### src/rtl/alu_cmd_sequencer_pkg.sv
// Shared opcodes, error codes, FSM states and command layout for the ALU command sequencer.
// Pure declarations; no logic and no latency of its own.
// No flow control here; the sequencer and its FIFO apply valid/ready on top of these types.
package alu_cmd_sequencer_pkg;

  // ALU opcodes understood by the accumulator ALU
  localparam logic [3:0] OP_ADD  = 4'b0000;
  localparam logic [3:0] OP_SUB  = 4'b0001;
  localparam logic [3:0] OP_MUL  = 4'b0010;
  localparam logic [3:0] OP_DIV  = 4'b0011;
  localparam logic [3:0] OP_MOD  = 4'b0100;
  localparam logic [3:0] OP_CLR  = 4'b1100;
  localparam logic [3:0] OP_HOLD = 4'b1110;
  localparam logic [3:0] OP_EXP  = 4'b1111;

  // Response error codes; REJ is generated locally, the others come from the ALU
  localparam logic [1:0] ERR_NONE = 2'b00;
  localparam logic [1:0] ERR_DIV0 = 2'b01;
  localparam logic [1:0] ERR_OVF  = 2'b10;
  localparam logic [1:0] ERR_REJ  = 2'b11;

  typedef enum logic [2:0] {
    ST_INIT    = 3'd0,
    ST_IDLE    = 3'd1,
    ST_ISSUE   = 3'd2,
    ST_CAPTURE = 3'd3,
    ST_RESP    = 3'd4
  } seqState_t;

  // One buffered command: 4 + 32 + 32 = 68 bits
  typedef struct packed {
    logic [3:0]  op;
    logic [31:0] p;
    logic [31:0] q;
  } cmd_t;

  localparam int CMD_W = $bits(cmd_t);

  // Clear is the only way out of the sticky-error state, so it is never rejected
  function automatic logic isClear(input logic [3:0] op);
    return op == OP_CLR;
  endfunction

endpackage

### src/rtl/alu_cmd_sequencer_fifo.sv
// Generic circular FIFO holding pending sequencer commands.
// Write visible at the head one cycle after push; head data is combinational from the read pointer.
// Push ignored while full, pop ignored while empty; full/empty come from an extra pointer wrap bit.
module cmd_fifo #(
  parameter int WIDTH = 68,
  parameter int DEPTH = 4
) (
  input  logic             clk,
  input  logic             rst,
  input  logic             push,
  input  logic [WIDTH-1:0] pushData,
  output logic             full,
  input  logic             pop,
  output logic [WIDTH-1:0] popData,
  output logic             empty
);

  localparam int AW = $clog2(DEPTH);

  logic [AW:0]      wrPtr;
  logic [AW:0]      rdPtr;
  logic [WIDTH-1:0] mem [DEPTH];
  logic             doPush;
  logic             doPop;

  assign full    = (wrPtr[AW] != rdPtr[AW]) && (wrPtr[AW-1:0] == rdPtr[AW-1:0]);
  assign empty   = (wrPtr == rdPtr);
  assign doPush  = push && !full;
  assign doPop   = pop && !empty;
  assign popData = mem[rdPtr[AW-1:0]];

  // Pointer advance; the top bit distinguishes full from empty when the indices match
  always_ff @(posedge clk) begin
    if (rst) begin
      wrPtr <= '0;
      rdPtr <= '0;
    end else begin
      if (doPush) wrPtr <= wrPtr + 1'b1;
      if (doPop)  rdPtr <= rdPtr + 1'b1;
    end
  end

  // Storage write; contents need no reset because the pointers gate visibility
  always_ff @(posedge clk) begin
    if (doPush) mem[wrPtr[AW-1:0]] <= pushData;
  end

endmodule

### src/rtl/alu_cmd_sequencer.sv
// Sequences buffered calculator commands into single-cycle ALU opcodes and returns result/error.
// Accept at E0 into empty FIFO while idle -> rsp_valid after E3 (rejected command: after E2).
// cmd_ready drops when the FIFO is full; a stalled response holds the FSM and all rsp_* stable.
module alu_cmd_sequencer
  import alu_cmd_sequencer_pkg::*;
#(
  parameter int FIFO_DEPTH = 4,
  parameter int CNT_W      = 16
) (
  input  logic             clk,
  input  logic             rst,
  input  logic             cmd_valid,
  output logic             cmd_ready,
  input  logic [3:0]       cmd_op,
  input  logic [31:0]      cmd_p,
  input  logic [31:0]      cmd_q,
  output logic             rsp_valid,
  input  logic             rsp_ready,
  output logic [31:0]      rsp_result,
  output logic [1:0]       rsp_err,
  output logic [3:0]       alu_op,
  output logic [31:0]      alu_p,
  output logic [31:0]      alu_q,
  input  logic [31:0]      alu_result,
  input  logic [1:0]       alu_err,
  output logic             err_sticky,
  output logic [CNT_W-1:0] op_count
);

  seqState_t state;
  cmd_t      inCmd;
  cmd_t      headCmd;
  logic      fifoFull;
  logic      fifoEmpty;
  logic      fifoPop;
  logic [3:0] curOp;
  logic       rejectFlag;
  logic [1:0] errSample;

  assign inCmd     = '{op: cmd_op, p: cmd_p, q: cmd_q};
  assign cmd_ready = !fifoFull;
  assign fifoPop   = (state == ST_IDLE) && !fifoEmpty;

  cmd_fifo #(
    .WIDTH (CMD_W),
    .DEPTH (FIFO_DEPTH)
  ) uCmdFifo (
    .clk      (clk),
    .rst      (rst),
    .push     (cmd_valid),
    .pushData (inCmd),
    .full     (fifoFull),
    .pop      (fifoPop),
    .popData  (headCmd),
    .empty    (fifoEmpty)
  );

  // Command FSM; every ALU and response output is registered here. The INIT cycle loads
  // OP_CLR so the accumulator, which has no reset, is zeroed in the following cycle.
  always_ff @(posedge clk) begin
    if (rst) begin
      state      <= ST_INIT;
      rsp_valid  <= 1'b0;
      rsp_result <= '0;
      rsp_err    <= ERR_NONE;
      err_sticky <= 1'b0;
      op_count   <= '0;
      alu_op     <= OP_HOLD;
      alu_p      <= '0;
      alu_q      <= '0;
      curOp      <= OP_HOLD;
      rejectFlag <= 1'b0;
      errSample  <= ERR_NONE;
    end else begin
      case (state)
        ST_INIT: begin
          alu_op <= OP_CLR;
          alu_p  <= '0;
          alu_q  <= '0;
          state  <= ST_IDLE;
        end

        ST_IDLE: begin
          alu_op    <= OP_HOLD;
          errSample <= ERR_NONE;
          if (!fifoEmpty) begin
            curOp <= headCmd.op;
            if (err_sticky && !isClear(headCmd.op)) begin
              // Rejected commands skip the ALU entirely
              rejectFlag <= 1'b1;
              state      <= ST_CAPTURE;
            end else begin
              rejectFlag <= 1'b0;
              alu_op     <= headCmd.op;
              alu_p      <= headCmd.p;
              alu_q      <= headCmd.q;
              state      <= ST_ISSUE;
            end
          end
        end

        ST_ISSUE: begin
          // ALU error is combinational on the issued opcode, so sample it now
          errSample <= alu_err;
          op_count  <= op_count + CNT_W'(1);
          alu_op    <= OP_HOLD;
          alu_p     <= '0;
          alu_q     <= '0;
          state     <= ST_CAPTURE;
        end

        ST_CAPTURE: begin
          rsp_result <= alu_result;
          rsp_err    <= rejectFlag ? ERR_REJ : errSample;
          if (isClear(curOp) && !rejectFlag) begin
            err_sticky <= 1'b0;
          end else if (errSample != ERR_NONE) begin
            err_sticky <= 1'b1;
          end
          rsp_valid <= 1'b1;
          state     <= ST_RESP;
        end

        ST_RESP: begin
          if (rsp_ready) begin
            rsp_valid <= 1'b0;
            state     <= ST_IDLE;
          end
        end

        default: begin
          alu_op <= OP_HOLD;
          state  <= ST_INIT;
        end
      endcase
    end
  end

endmodule

### config.mk
export PLATFORM = ihp-sg13g2
export DESIGN_NAME = alu_cmd_sequencer
export DESIGN_NICKNAME = d
export VERILOG_FILES = /design/src/rtl/alu_cmd_sequencer_pkg.sv /design/src/rtl/alu_cmd_sequencer_fifo.sv /design/src/rtl/alu_cmd_sequencer.sv
export SDC_FILE = /design/constraint.sdc
export NUM_CORES = 1
export LEC_CHECK = 0
export CAP_MARGIN = 5
export CELL_PAD_IN_SITES_DETAIL_PLACEMENT = 0
export CELL_PAD_IN_SITES_GLOBAL_PLACEMENT = 1
export CORE_UTILIZATION = 45
export DETAILED_ROUTE_END_ITERATION = 7
export DONT_BUFFER_PORTS = 1
export GPL_TIMING_DRIVEN = 1
export PLACE_DENSITY = 0.83
export REMOVE_ABC_BUFFERS = 1
export SLEW_MARGIN = 20
export SYNTH_ARGS = -nofsm -noshare
export SYNTH_HDL_FRONTEND = slang
export SYNTH_SLANG_ARGS = --single-unit
### constraint.sdc
create_clock -name clk -period 3.47 [get_ports clk]
set_input_delay 0.5205 -clock clk [delete_from_list [all_inputs] [get_ports clk]]
set_output_delay 0.5205 -clock clk [all_outputs]
set_load 0.02 [all_outputs]
==> results.yml, run 1 <==
clock_tree:
  cts_sinks: 410
  cts_tree: "built"
  cts_hold_buffers: 0
  clock_latency_ps: 340
  path_clk_slew_ps: 30
  clockRootBuffer: "buf_8"
  cts_buffer_depth: 3
  cts_setup_buffers: 0
  ctsResizeCount: 0
  cts-buffers-inserted: 61
  htree_levels: 3
routing:
  vias: 10300
  dr.pass1.iters: 4
  drc: 0
  routed_wl_mm: 56.6
  wire_per_inst_um: 31.5
  routed_via_density: 5.75
  drtAntennaViolNets: 0
  drtIter0Drc: 364
synth:
  yosys_warnings: 1
  synth-seq-area-share_pct: 60.4
  syn_inst: 1314
  synth_top_cell_by_area: "dfrbpq_1"
  ys_ff_latch: 410
  synthTopCellsByCount: "dfrbpq_1, mux2_1, nand2_1"
  yosysUniqueCellTypes: 34
  yosys.cell_count.top_type: "dfrbpq_1"
  yosysTopAreaCellShare_pct: 60.4
  ys_top_cells_by_area: "dfrbpq_1, mux2_1, mux4_1, nor2b_1, nand2_1"
  synth_area_per_cell_um2: 25.3
  ys.flop_type: "dfrbpq_1"
  syn_area_um2: 33300
layout:
  fin_nets: 1898
  drive_gt1_share_pct: 4.46
  antenna_cells: 0
  final_cells: 1795
  synthToLayoutAreaGrowth_pct: 15.9
floorplan:
  ios: 227
  rows: 71
  die_h_um: 307
  die_area_um2: 94200
  start_util_pct: 45.7
  taps: 0
  core_um2: 72800
  die_w_um: 307
power:
  leakage_nw: 2400
  switching_power_mw: 2.58
  ir_drop_uv: 5010
  internal-power_mw: 11.9
  p_per_area_nw_per_um2: 375
  p_seq_share_pct: 59.5
  power_frac_clock_pct: 27.1
  combPwrFrac_pct: 13.5
  switching_share_pct: 17.8
setup_path:
  slowest_stage: "nor3_2"
  critPathBufInv: 3
  critPathTopFamily: "buffers and inverters"
  endpoint_kind: "register"
  cp_cell_sequence: "buf_1 > mux4_1 > nor2b_2 > a21oi_2 > nor3_2 > buf_2 > buf_1 > mux2_1"
  crit_fanout: 8
  max_stage_delay_ps: 370
  critPathArrivalTime_ps: 2590
  crit_top_cell: "buf_1"
  worstSetupPathType: "register to register"
  crit_path_start_kind: "register"
  required_ps: 3690
sta:
  setup_viol_count_final: 0
  tightest_slew_ps: 470
  hold_violations: 0
  holdWs_ps: 237
  setup_ws_ps: 1090
  maxSlewViolCount: 0
  period_minus_slack_ps: 2380
  relSlewSlack_pct: 81.2
  fin_skew_ps: 6.75
  min_period_over_period_pct: 68.5
  timing.fmax_mhz: 421
  grt_setup_unrepaired: "false"
  fanout_violations: 0
hold_path:
  hold_class: "input pin to register"
placed_design:
  place_congestion: 0.489
  port_buffers: 0
  dp_hpwl_mm: 43.0
  place_ws_ps: 1070
  dp_cells: 1729
grt:
  first_global_vias: 11400
  antenna_found_initial: 0
  grt_max_degree: 113
  grt_pass1_wl_mm: 85.5
  grtUsageTotal_pct: 7.76
  overflow: 0
outcome:
  outcome: "complete, no violations"
job:
  drv_cap: 0
==> flip-flops by register name, indices dropped and copies added (netlist names), 3 cells and up, named ones only <==
register	count
curOp	4
rsp_result	32
uCmdFifo.mem	272
uCmdFifo.wrPtr	3
alu_q	32
alu_op	4
uCmdFifo.rdPtr	3
state	3
op_count	16
alu_p	32
==> placed cells by master, fill, tap and decap left out, drive strengths merged <==
master	instances
nor4	5
nand3	40
inv	49
a21o	4
nor2b	68
xnor2	17
mux4	68
dfrbpq	410
nor2	35
or2	6
nor3	14
a221oi	2
nand2b	8
nand2	79
nand3b	3
xor2	3
or3	1
a21oi	47
mux2	309
tiehi	410
nand4	5
a22oi	3
buf	169
and2	2
and3	2
o21ai	36
==> worst register-to-register path, stage by stage (launching register included) <==
cell and delay [ps]:
dfrbpq_1 270, buf_1 340, mux4_1 350, nor2b_2 100, a21oi_2 80, nor3_2 370
buf_2 280, buf_1 250, mux2_1 210
==> routing by layer <==
metal | track usage [%] | wire, um
Metal5 | 0 | 0
Metal2 | 17.8 | 29200
Metal4 | 0 | 216
Metal3 | 13.6 | 27100
==> metrics by stage <==
| stage | utilization, % | TNS [ps] | cell area (um2) | power [mW] |
|---|---|---|---|---|
| 5_1_grt | 53.0 | 0 | 38600 | 14.9 |
| 6_report | 53.0 | 0 | 38600 | 14.5 |
| 3_5_place_dp | 49.1 | 0 | 35800 | 10.6 |
| 2_1_floorplan | - | -98150 | 35000 | 10.3 |
| 3_3_place_gp | 49.1 | 0 | 35800 | 10.5 |
| 4_1_cts | 53.0 | 0 | 38600 | 14.5 |
==> power by group through the flow <==
stage	Combinational (mW)	Sequential, mW	Clock, mW
after floorplan	1.78	8.55	0
after global placement	1.91	8.63	0
after detailed placement	1.94	8.68	0
after CTS	1.96	8.62	3.97
after global routing	2.11	8.71	4.12
final	1.95	8.60	3.92
==> cell families after synthesis <==
family                 synth area share, %
flip-flops                            60.4
multiplexers                          24.6
AND/OR/NAND/NOR                       6.94
buffers and inverters                 4.53
AO/OA/AOI/OAI                         2.62
XOR/XNOR                             0.873
other                               0.0218
==> final cells by class <==
cell class              count  area, um2
clock buffers              66       2800
fillers                  3749      34200
inverters                  49        267
multi-input cells         757      11700
flip-flops and latches    410      20100
tie cells                 410       2980
repair buffers            103        758
==> path summary, 6_finish.rpt <==
path	startpoint	endpoint	slack, ps	depth (start not counted)
worst min-delay path	rst	rsp_result[7]	240	1
worst max-delay path	register	alu_p[31]	1090	8
worst max register to register	register	alu_p[31]	1090	8
worst min register to register	uCmdFifo.mem[0][3]	uCmdFifo.mem[0][3]	310	1
Power figures use the tool's default switching activity.
==> run 2: changes to the inputs <==
- ABC_AREA: default -> 1
- PLACE_DENSITY: 0.83 -> 0.87
- clock period: 3.47 -> 2.32 ns (I/O delays scaled with it)
==> run 2 against run 1 <==
Synthesized cell count grew 55%. Clock skew grew 4.0 ps. Maximum frequency grew 22%. Worst setup slack lost 720 ps. Via count grew 39%. Die area shrank 0.20%. Non-clock buffer count grew 112. Critical path depth grew 2.
==> results.yml, run 2 <==
outcome:
  outcome: "complete, no violations"
clock_tree:
  cts_sinks: 410
  cts_tree: "built"
  cts-buffers-inserted: 61
  clock_latency_ps: 360
  cts_hold_buffers: 0
  cts_setup_buffers: 0
  path_clk_slew_ps: 30
  htree_levels: 3
  ctsResizeCount: 0
  cts_buffer_depth: 3
  clockRootBuffer: "buf_8"
synth:
  synthTopCellsByCount: "nand2_1, dfrbpq_1, o21ai_1"
  synth-seq-area-share_pct: 60.5
  synth_area_per_cell_um2: 16.3
  syn_area_um2: 33200
  yosysTopAreaCellShare_pct: 60.5
  yosys.cell_count.top_type: "nand2_1"
  syn_inst: 2039
  yosysUniqueCellTypes: 25
  ys_top_cells_by_area: "dfrbpq_1, o21ai_1, nand2_1, a21oi_1, inv_1"
  ys.flop_type: "dfrbpq_1"
  yosys_warnings: 1
  ys_ff_latch: 410
  synth_top_cell_by_area: "dfrbpq_1"
setup_path:
  crit_path_start_kind: "register"
  worstSetupPathType: "register to register"
  endpoint_kind: "register"
  crit_fanout: 8
  critPathArrivalTime_ps: 2160
  required_ps: 2530
sta:
  finalSetupTns_ps: 0
  grt_setup_unrepaired: "false"
  period_minus_slack_ps: 1950
  hold_violations: 0
  fanout_violations: 0
  maxSlewViolCount: 0
  fin_skew_ps: 10.7
  min_period_over_period_pct: 84.0
  setup_ws_ps: 371
  setup_viol_count_final: 0
  timing.fmax_mhz: 513
  tightest_slew_ps: 430
  relSlewSlack_pct: 82.9
floorplan:
  taps: 0
  ios: 227
  start_util_pct: 45.6
  core_um2: 72800
  die_h_um: 307
  rows: 71
  die_w_um: 307
  die_area_um2: 94000
layout:
  drive_gt1_share_pct: 3.02
  fin_nets: 2686
  antenna_cells: 0
  final_cells: 2583
  mostFrequentLayoutCells: "nand2_1, dfrbpq_1, tiehi"
  final_common_cell: "nand2_1"
  synthToLayoutAreaGrowth_pct: 18.8
  largest_reg_flops: 272
placed_design:
  port_buffers: 0
  place_ws_ps: 371
  dp_cells: 2517
  dp_hpwl_mm: 49.0
  place_congestion: 0.499
job:
  drv_cap: 0
routing:
  routed_via_density: 5.55
  wl_metal3_mm: 27.0
  drc: 0
  routed-wl-metal4_mm: 1.00
  dr.pass1.iters: 5
  drtIter0Drc: 698
  wire_per_inst_um: 24.3
  vias: 14300
  routed_wl_mm: 62.7
  drtAntennaViolNets: 0
  wl_metal2_mm: 34.7
grt:
  first_global_vias: 14400
  grtUsageTotal_pct: 8.59
  antenna_found_initial: 0
  grt_max_degree: 64
  grt_pass1_wl_mm: 97.4
  overflow: 0
power:
  ir_drop_uv: 11800
  leakage_nw: 2270
  power_mw: 21.0
  p_per_area_nw_per_um2: 533
hold_path:
  hold_class: "input pin to register"
-- run 2: final timing paths --
path	from	to	slack (ps)	cells after the start
worst max-delay path	uCmdFifo.wrPtr[2]	uCmdFifo.mem[2][11]	370	10
worst min-delay path	rst	op_count[11]	60	1
worst max register to register	uCmdFifo.wrPtr[2]	uCmdFifo.mem[2][11]	370	10
worst min register to register	uCmdFifo.mem[1][48]	uCmdFifo.mem[1][48]	280	2
-- run 2: metrics by stage --
stage | instance area (um2) | util (%) | hold slack [ps]
after floorplan | 35100 | - | 266
after global placement | 36700 | 50.4 | 276
after detailed placement | 36700 | 50.4 | 279
after CTS | 39400 | 54.2 | 44.8
after global routing | 39400 | 54.2 | 28.7
final | 39400 | 54.2 | 59.0
-- run 2: metal layers --
| metal | GRT usage (%) | part of all wire, % | up-vias |
|---|---|---|---|
| Metal3 | 13.7 | 43 | 187 |
| Metal4 | 0 | 1.6 | 0 |
| Metal1 | - | - | 7702 |
| Metal2 | 21.4 | 55 | 6446 |
| Metal5 | 0 | 0 | - |
-- run 2: cells by family (layout without fill, tap and decap cells) --
group	after synthesis	count (layout)	synth area share, %
AOI/OAI and AO/OA	660	660	18.3
xor gates and xnor gates	3	3	0.131
buffers and inverters	341	476	6.49
DFF	410	410	60.5
other	1	410	0.0219
and+or+nand+nor	624	624	14.6
-- run 2: power by group --
part	switching, mW	internal [mW]
Combinational	1.66	0.922
Sequential	0.831	11.7
Clock	2.05	3.83
-- run 2: critical path, cell delays in order (launching register included) --
cell      delay [ps]
dfrbpq_1         200
xnor2_1          110
nand3b_1          90
buf_1            190
nand2_1          110
nor2_1            90
nand2_1          370
buf_1            210
buf_1            150
buf_1            160
o21ai_1          120
-- run 2: cell type report --
class	count	area [um2]
Sequential cell	410	20100
Inverter	195	1070
Multi-Input combinational cell	1287	10900
Fill cell	4089	33300
Timing Repair Buffer	215	1580
Clock buffer	66	2800
Tie cell	410	2980
==> run 3: changes to the inputs <==
- clock period: 2.32 -> 1.87 ns (I/O delays scaled with it)
==> run 3 against run 2 <==
Global-route usage increased by 0.050 points. Final cell count increased by 1.3%. Maximum frequency increased by 14%. Hold slack got worse by 49 ps. Worst setup slack got worse by 210 ps. Wire length increased by 2.3%. Register-to-register slack got worse by 210 ps. Clock-buffer cell count unchanged. Sequential cell count unchanged. Critical path depth unchanged. Via count increased by 1.5%. Critical endpoint is now alu_q[14].
==> results.yml, run 3 (synthesis results as in run 2) <==
floorplan:
  die_w_um: 307
  taps: 0
  core_um2: 72800
  start_util_pct: 45.6
  die_h_um: 307
  die_area_um2: 94000
  rows: 71
  ios: 227
grt:
  overflow: 0
  grt_pass1_wl_mm: 98.2
  grtUsageTotal_pct: 8.64
  grt_max_degree: 58
  first_global_vias: 14600
  antenna_found_initial: 0
placed_design:
  dp_hpwl_mm: 49.5
  place_congestion: 0.498
  port_buffers: 0
  place_ws_ps: 99.1
  place_area_um2: 36900
hold_path:
  min_to: "alu_q[23]"
  hold_class: "input pin to register"
  worstHoldPathCells: 1
  hp-start: "rst"
setup_path:
  required_ps: 2090
  crit_path_start_kind: "register"
  max_stage_delay_ps: 240
  critPathArrivalTime_ps: 1930
  r2r_setup_slack_ps: 160
  crit_top_cell: "buf_1"
  slowest_stage: "dfrbpq_1"
  worstSetupPathType: "register to register"
  crit_fanout: 8
  endpoint_kind: "register"
  worst_r2r_endpoint: "alu_q[14]"
  cp_cell_sequence: "buf_1 > buf_1 > buf_2 > buf_1 > buf_1 > buf_1 > a21oi_1 > a22oi_1 > nand2_1 > a21oi_1"
  r2r_cells: 10
layout:
  fin_nets: 2719
  mostFrequentLayoutCells: "nand2_1, dfrbpq_1, tiehi"
  largest_reg_flops: 272
  antenna_cells: 0
  nFillCells: 3985
  post-route-cell-area_um2: 40000
  multi_input_area_um2: 10900
  seq_area_um2: 20100
  final_common_cell: "nand2_1"
  synthToLayoutAreaGrowth_pct: 20.5
  drive_gt1_share_pct: 4.63
outcome:
  outcome: "complete, no violations"
power:
  power_mw: 26.2
  internal-power_mw: 20.5
  switching_share_pct: 21.7
  switching_power_mw: 5.67
  ir_drop_uv: 18900
  leakage_nw: 2260
  p_seq_share_pct: 59.4
  combPwrFrac_pct: 12.8
  p_per_area_nw_per_um2: 655
  power_frac_clock_pct: 27.8
routing:
  dr.pass1.iters: 5
  wl_metal2_mm: 34.9
  drtIter0Drc: 749
  wire_per_inst_um: 24.5
  drtAntennaViolNets: 0
  vias: 14600
  drc: 0
  wl_metal3_mm: 27.7
  routed_wl_mm: 64.1
  routed-wl-metal4_mm: 1.54
  routed_via_density: 5.56
clock_tree:
  cts_sinks: 410
  cts_buffer_depth: 3
  cts-buffers-inserted: 61
  htree_levels: 3
  clock_latency_ps: 350
  cts_tree: "built"
  path_clk_slew_ps: 30
  clockRootBuffer: "buf_8"
sta:
  maxSlewViolCount: 0
  timing.fmax_mhz: 586
  grt_setup_unrepaired: "false"
  setup_ws_ps: 164
  fanout_violations: 0
  setup_viol_count_final: 0
  relSlewSlack_pct: 86.3
  finalSetupTns_ps: 0
  tightest_slew_ps: 344
  hold_violations: 0
  period_minus_slack_ps: 1710
  min_period_over_period_pct: 91.2
  fin_skew_ps: 12.3
job:
  drv_cap: 0
-- run 3: how the worst max path moves through the flow --
stage               slack [ps]  cells after the start     start         to
detailed placement         100                     13  register  alu_q[12]
floorplan                -3420                     10  register   alu_p[0]
finish                     160                     10  register  alu_q[14]
CTS                         80                     13  register  alu_q[12]
global route                 4                     10  register  alu_q[14]
global placement           180                     13  register  alu_q[14]
-- run 3: layout make-up --
class / instances / area share [%]
sequential: 410 / 50.2
multi-input combinational: 1287 / 27.4
clock buffer: 66 / 7.00
tie: 410 / 7.44
inverter: 195 / 2.67
timing repair buffer: 248 / 5.30
-- run 3: layer usage --
layer | vias up | share of wire, % | track usage [%]
Metal1 | 7777 | - | -
Metal2 | 6516 | 54 | 21.3
Metal3 | 258 | 43 | 13.8
Metal4 | 0 | 2.4 | 0.172
Metal5 | - | 0 | 0
-- run 3: critical path: cells and delay by family, from the launching register on --
family / cells / cell delay, ps
buffers and inverters: 6 / 970
AO/OA/AOI/OAI: 3 / 290
flip-flops: 1 / 240
AND/OR/NAND/NOR: 1 / 90
-- run 3: stage by stage --
step                instances  util [%]  hold WS, ps
floorplan                2302         -          266
global placement         2534      50.7          275
detailed placement       2534      50.7          279
CTS                      2602      54.6         4.83
global route             2616      55.0         1.00
finish                   2616      55.0         9.82
-- run 3: timing repair --
action / in CTS / in global routing
endpoints found under the hold margin: 8 / 16
gates resized for setup: 0 / 8
endpoints found under the setup margin: 0 / 47
setup buffers: 0 / 2
hold buffers: 2 / 12
-- run 3: power groups by stage --
| stage | clock [mW] | combinational [mW] | sequential, mW |
|---|---|---|---|
| 5_1_grt | 7.67 | 3.82 | 15.7 |
| 2_1_floorplan | 0 | 2.31 | 15.4 |
| 3_3_place_gp | 0 | 3.17 | 15.6 |
| 4_1_cts | 7.37 | 3.31 | 15.6 |
| 3_5_place_dp | 0 | 3.28 | 15.7 |
| 6_report | 7.28 | 3.35 | 15.6 |
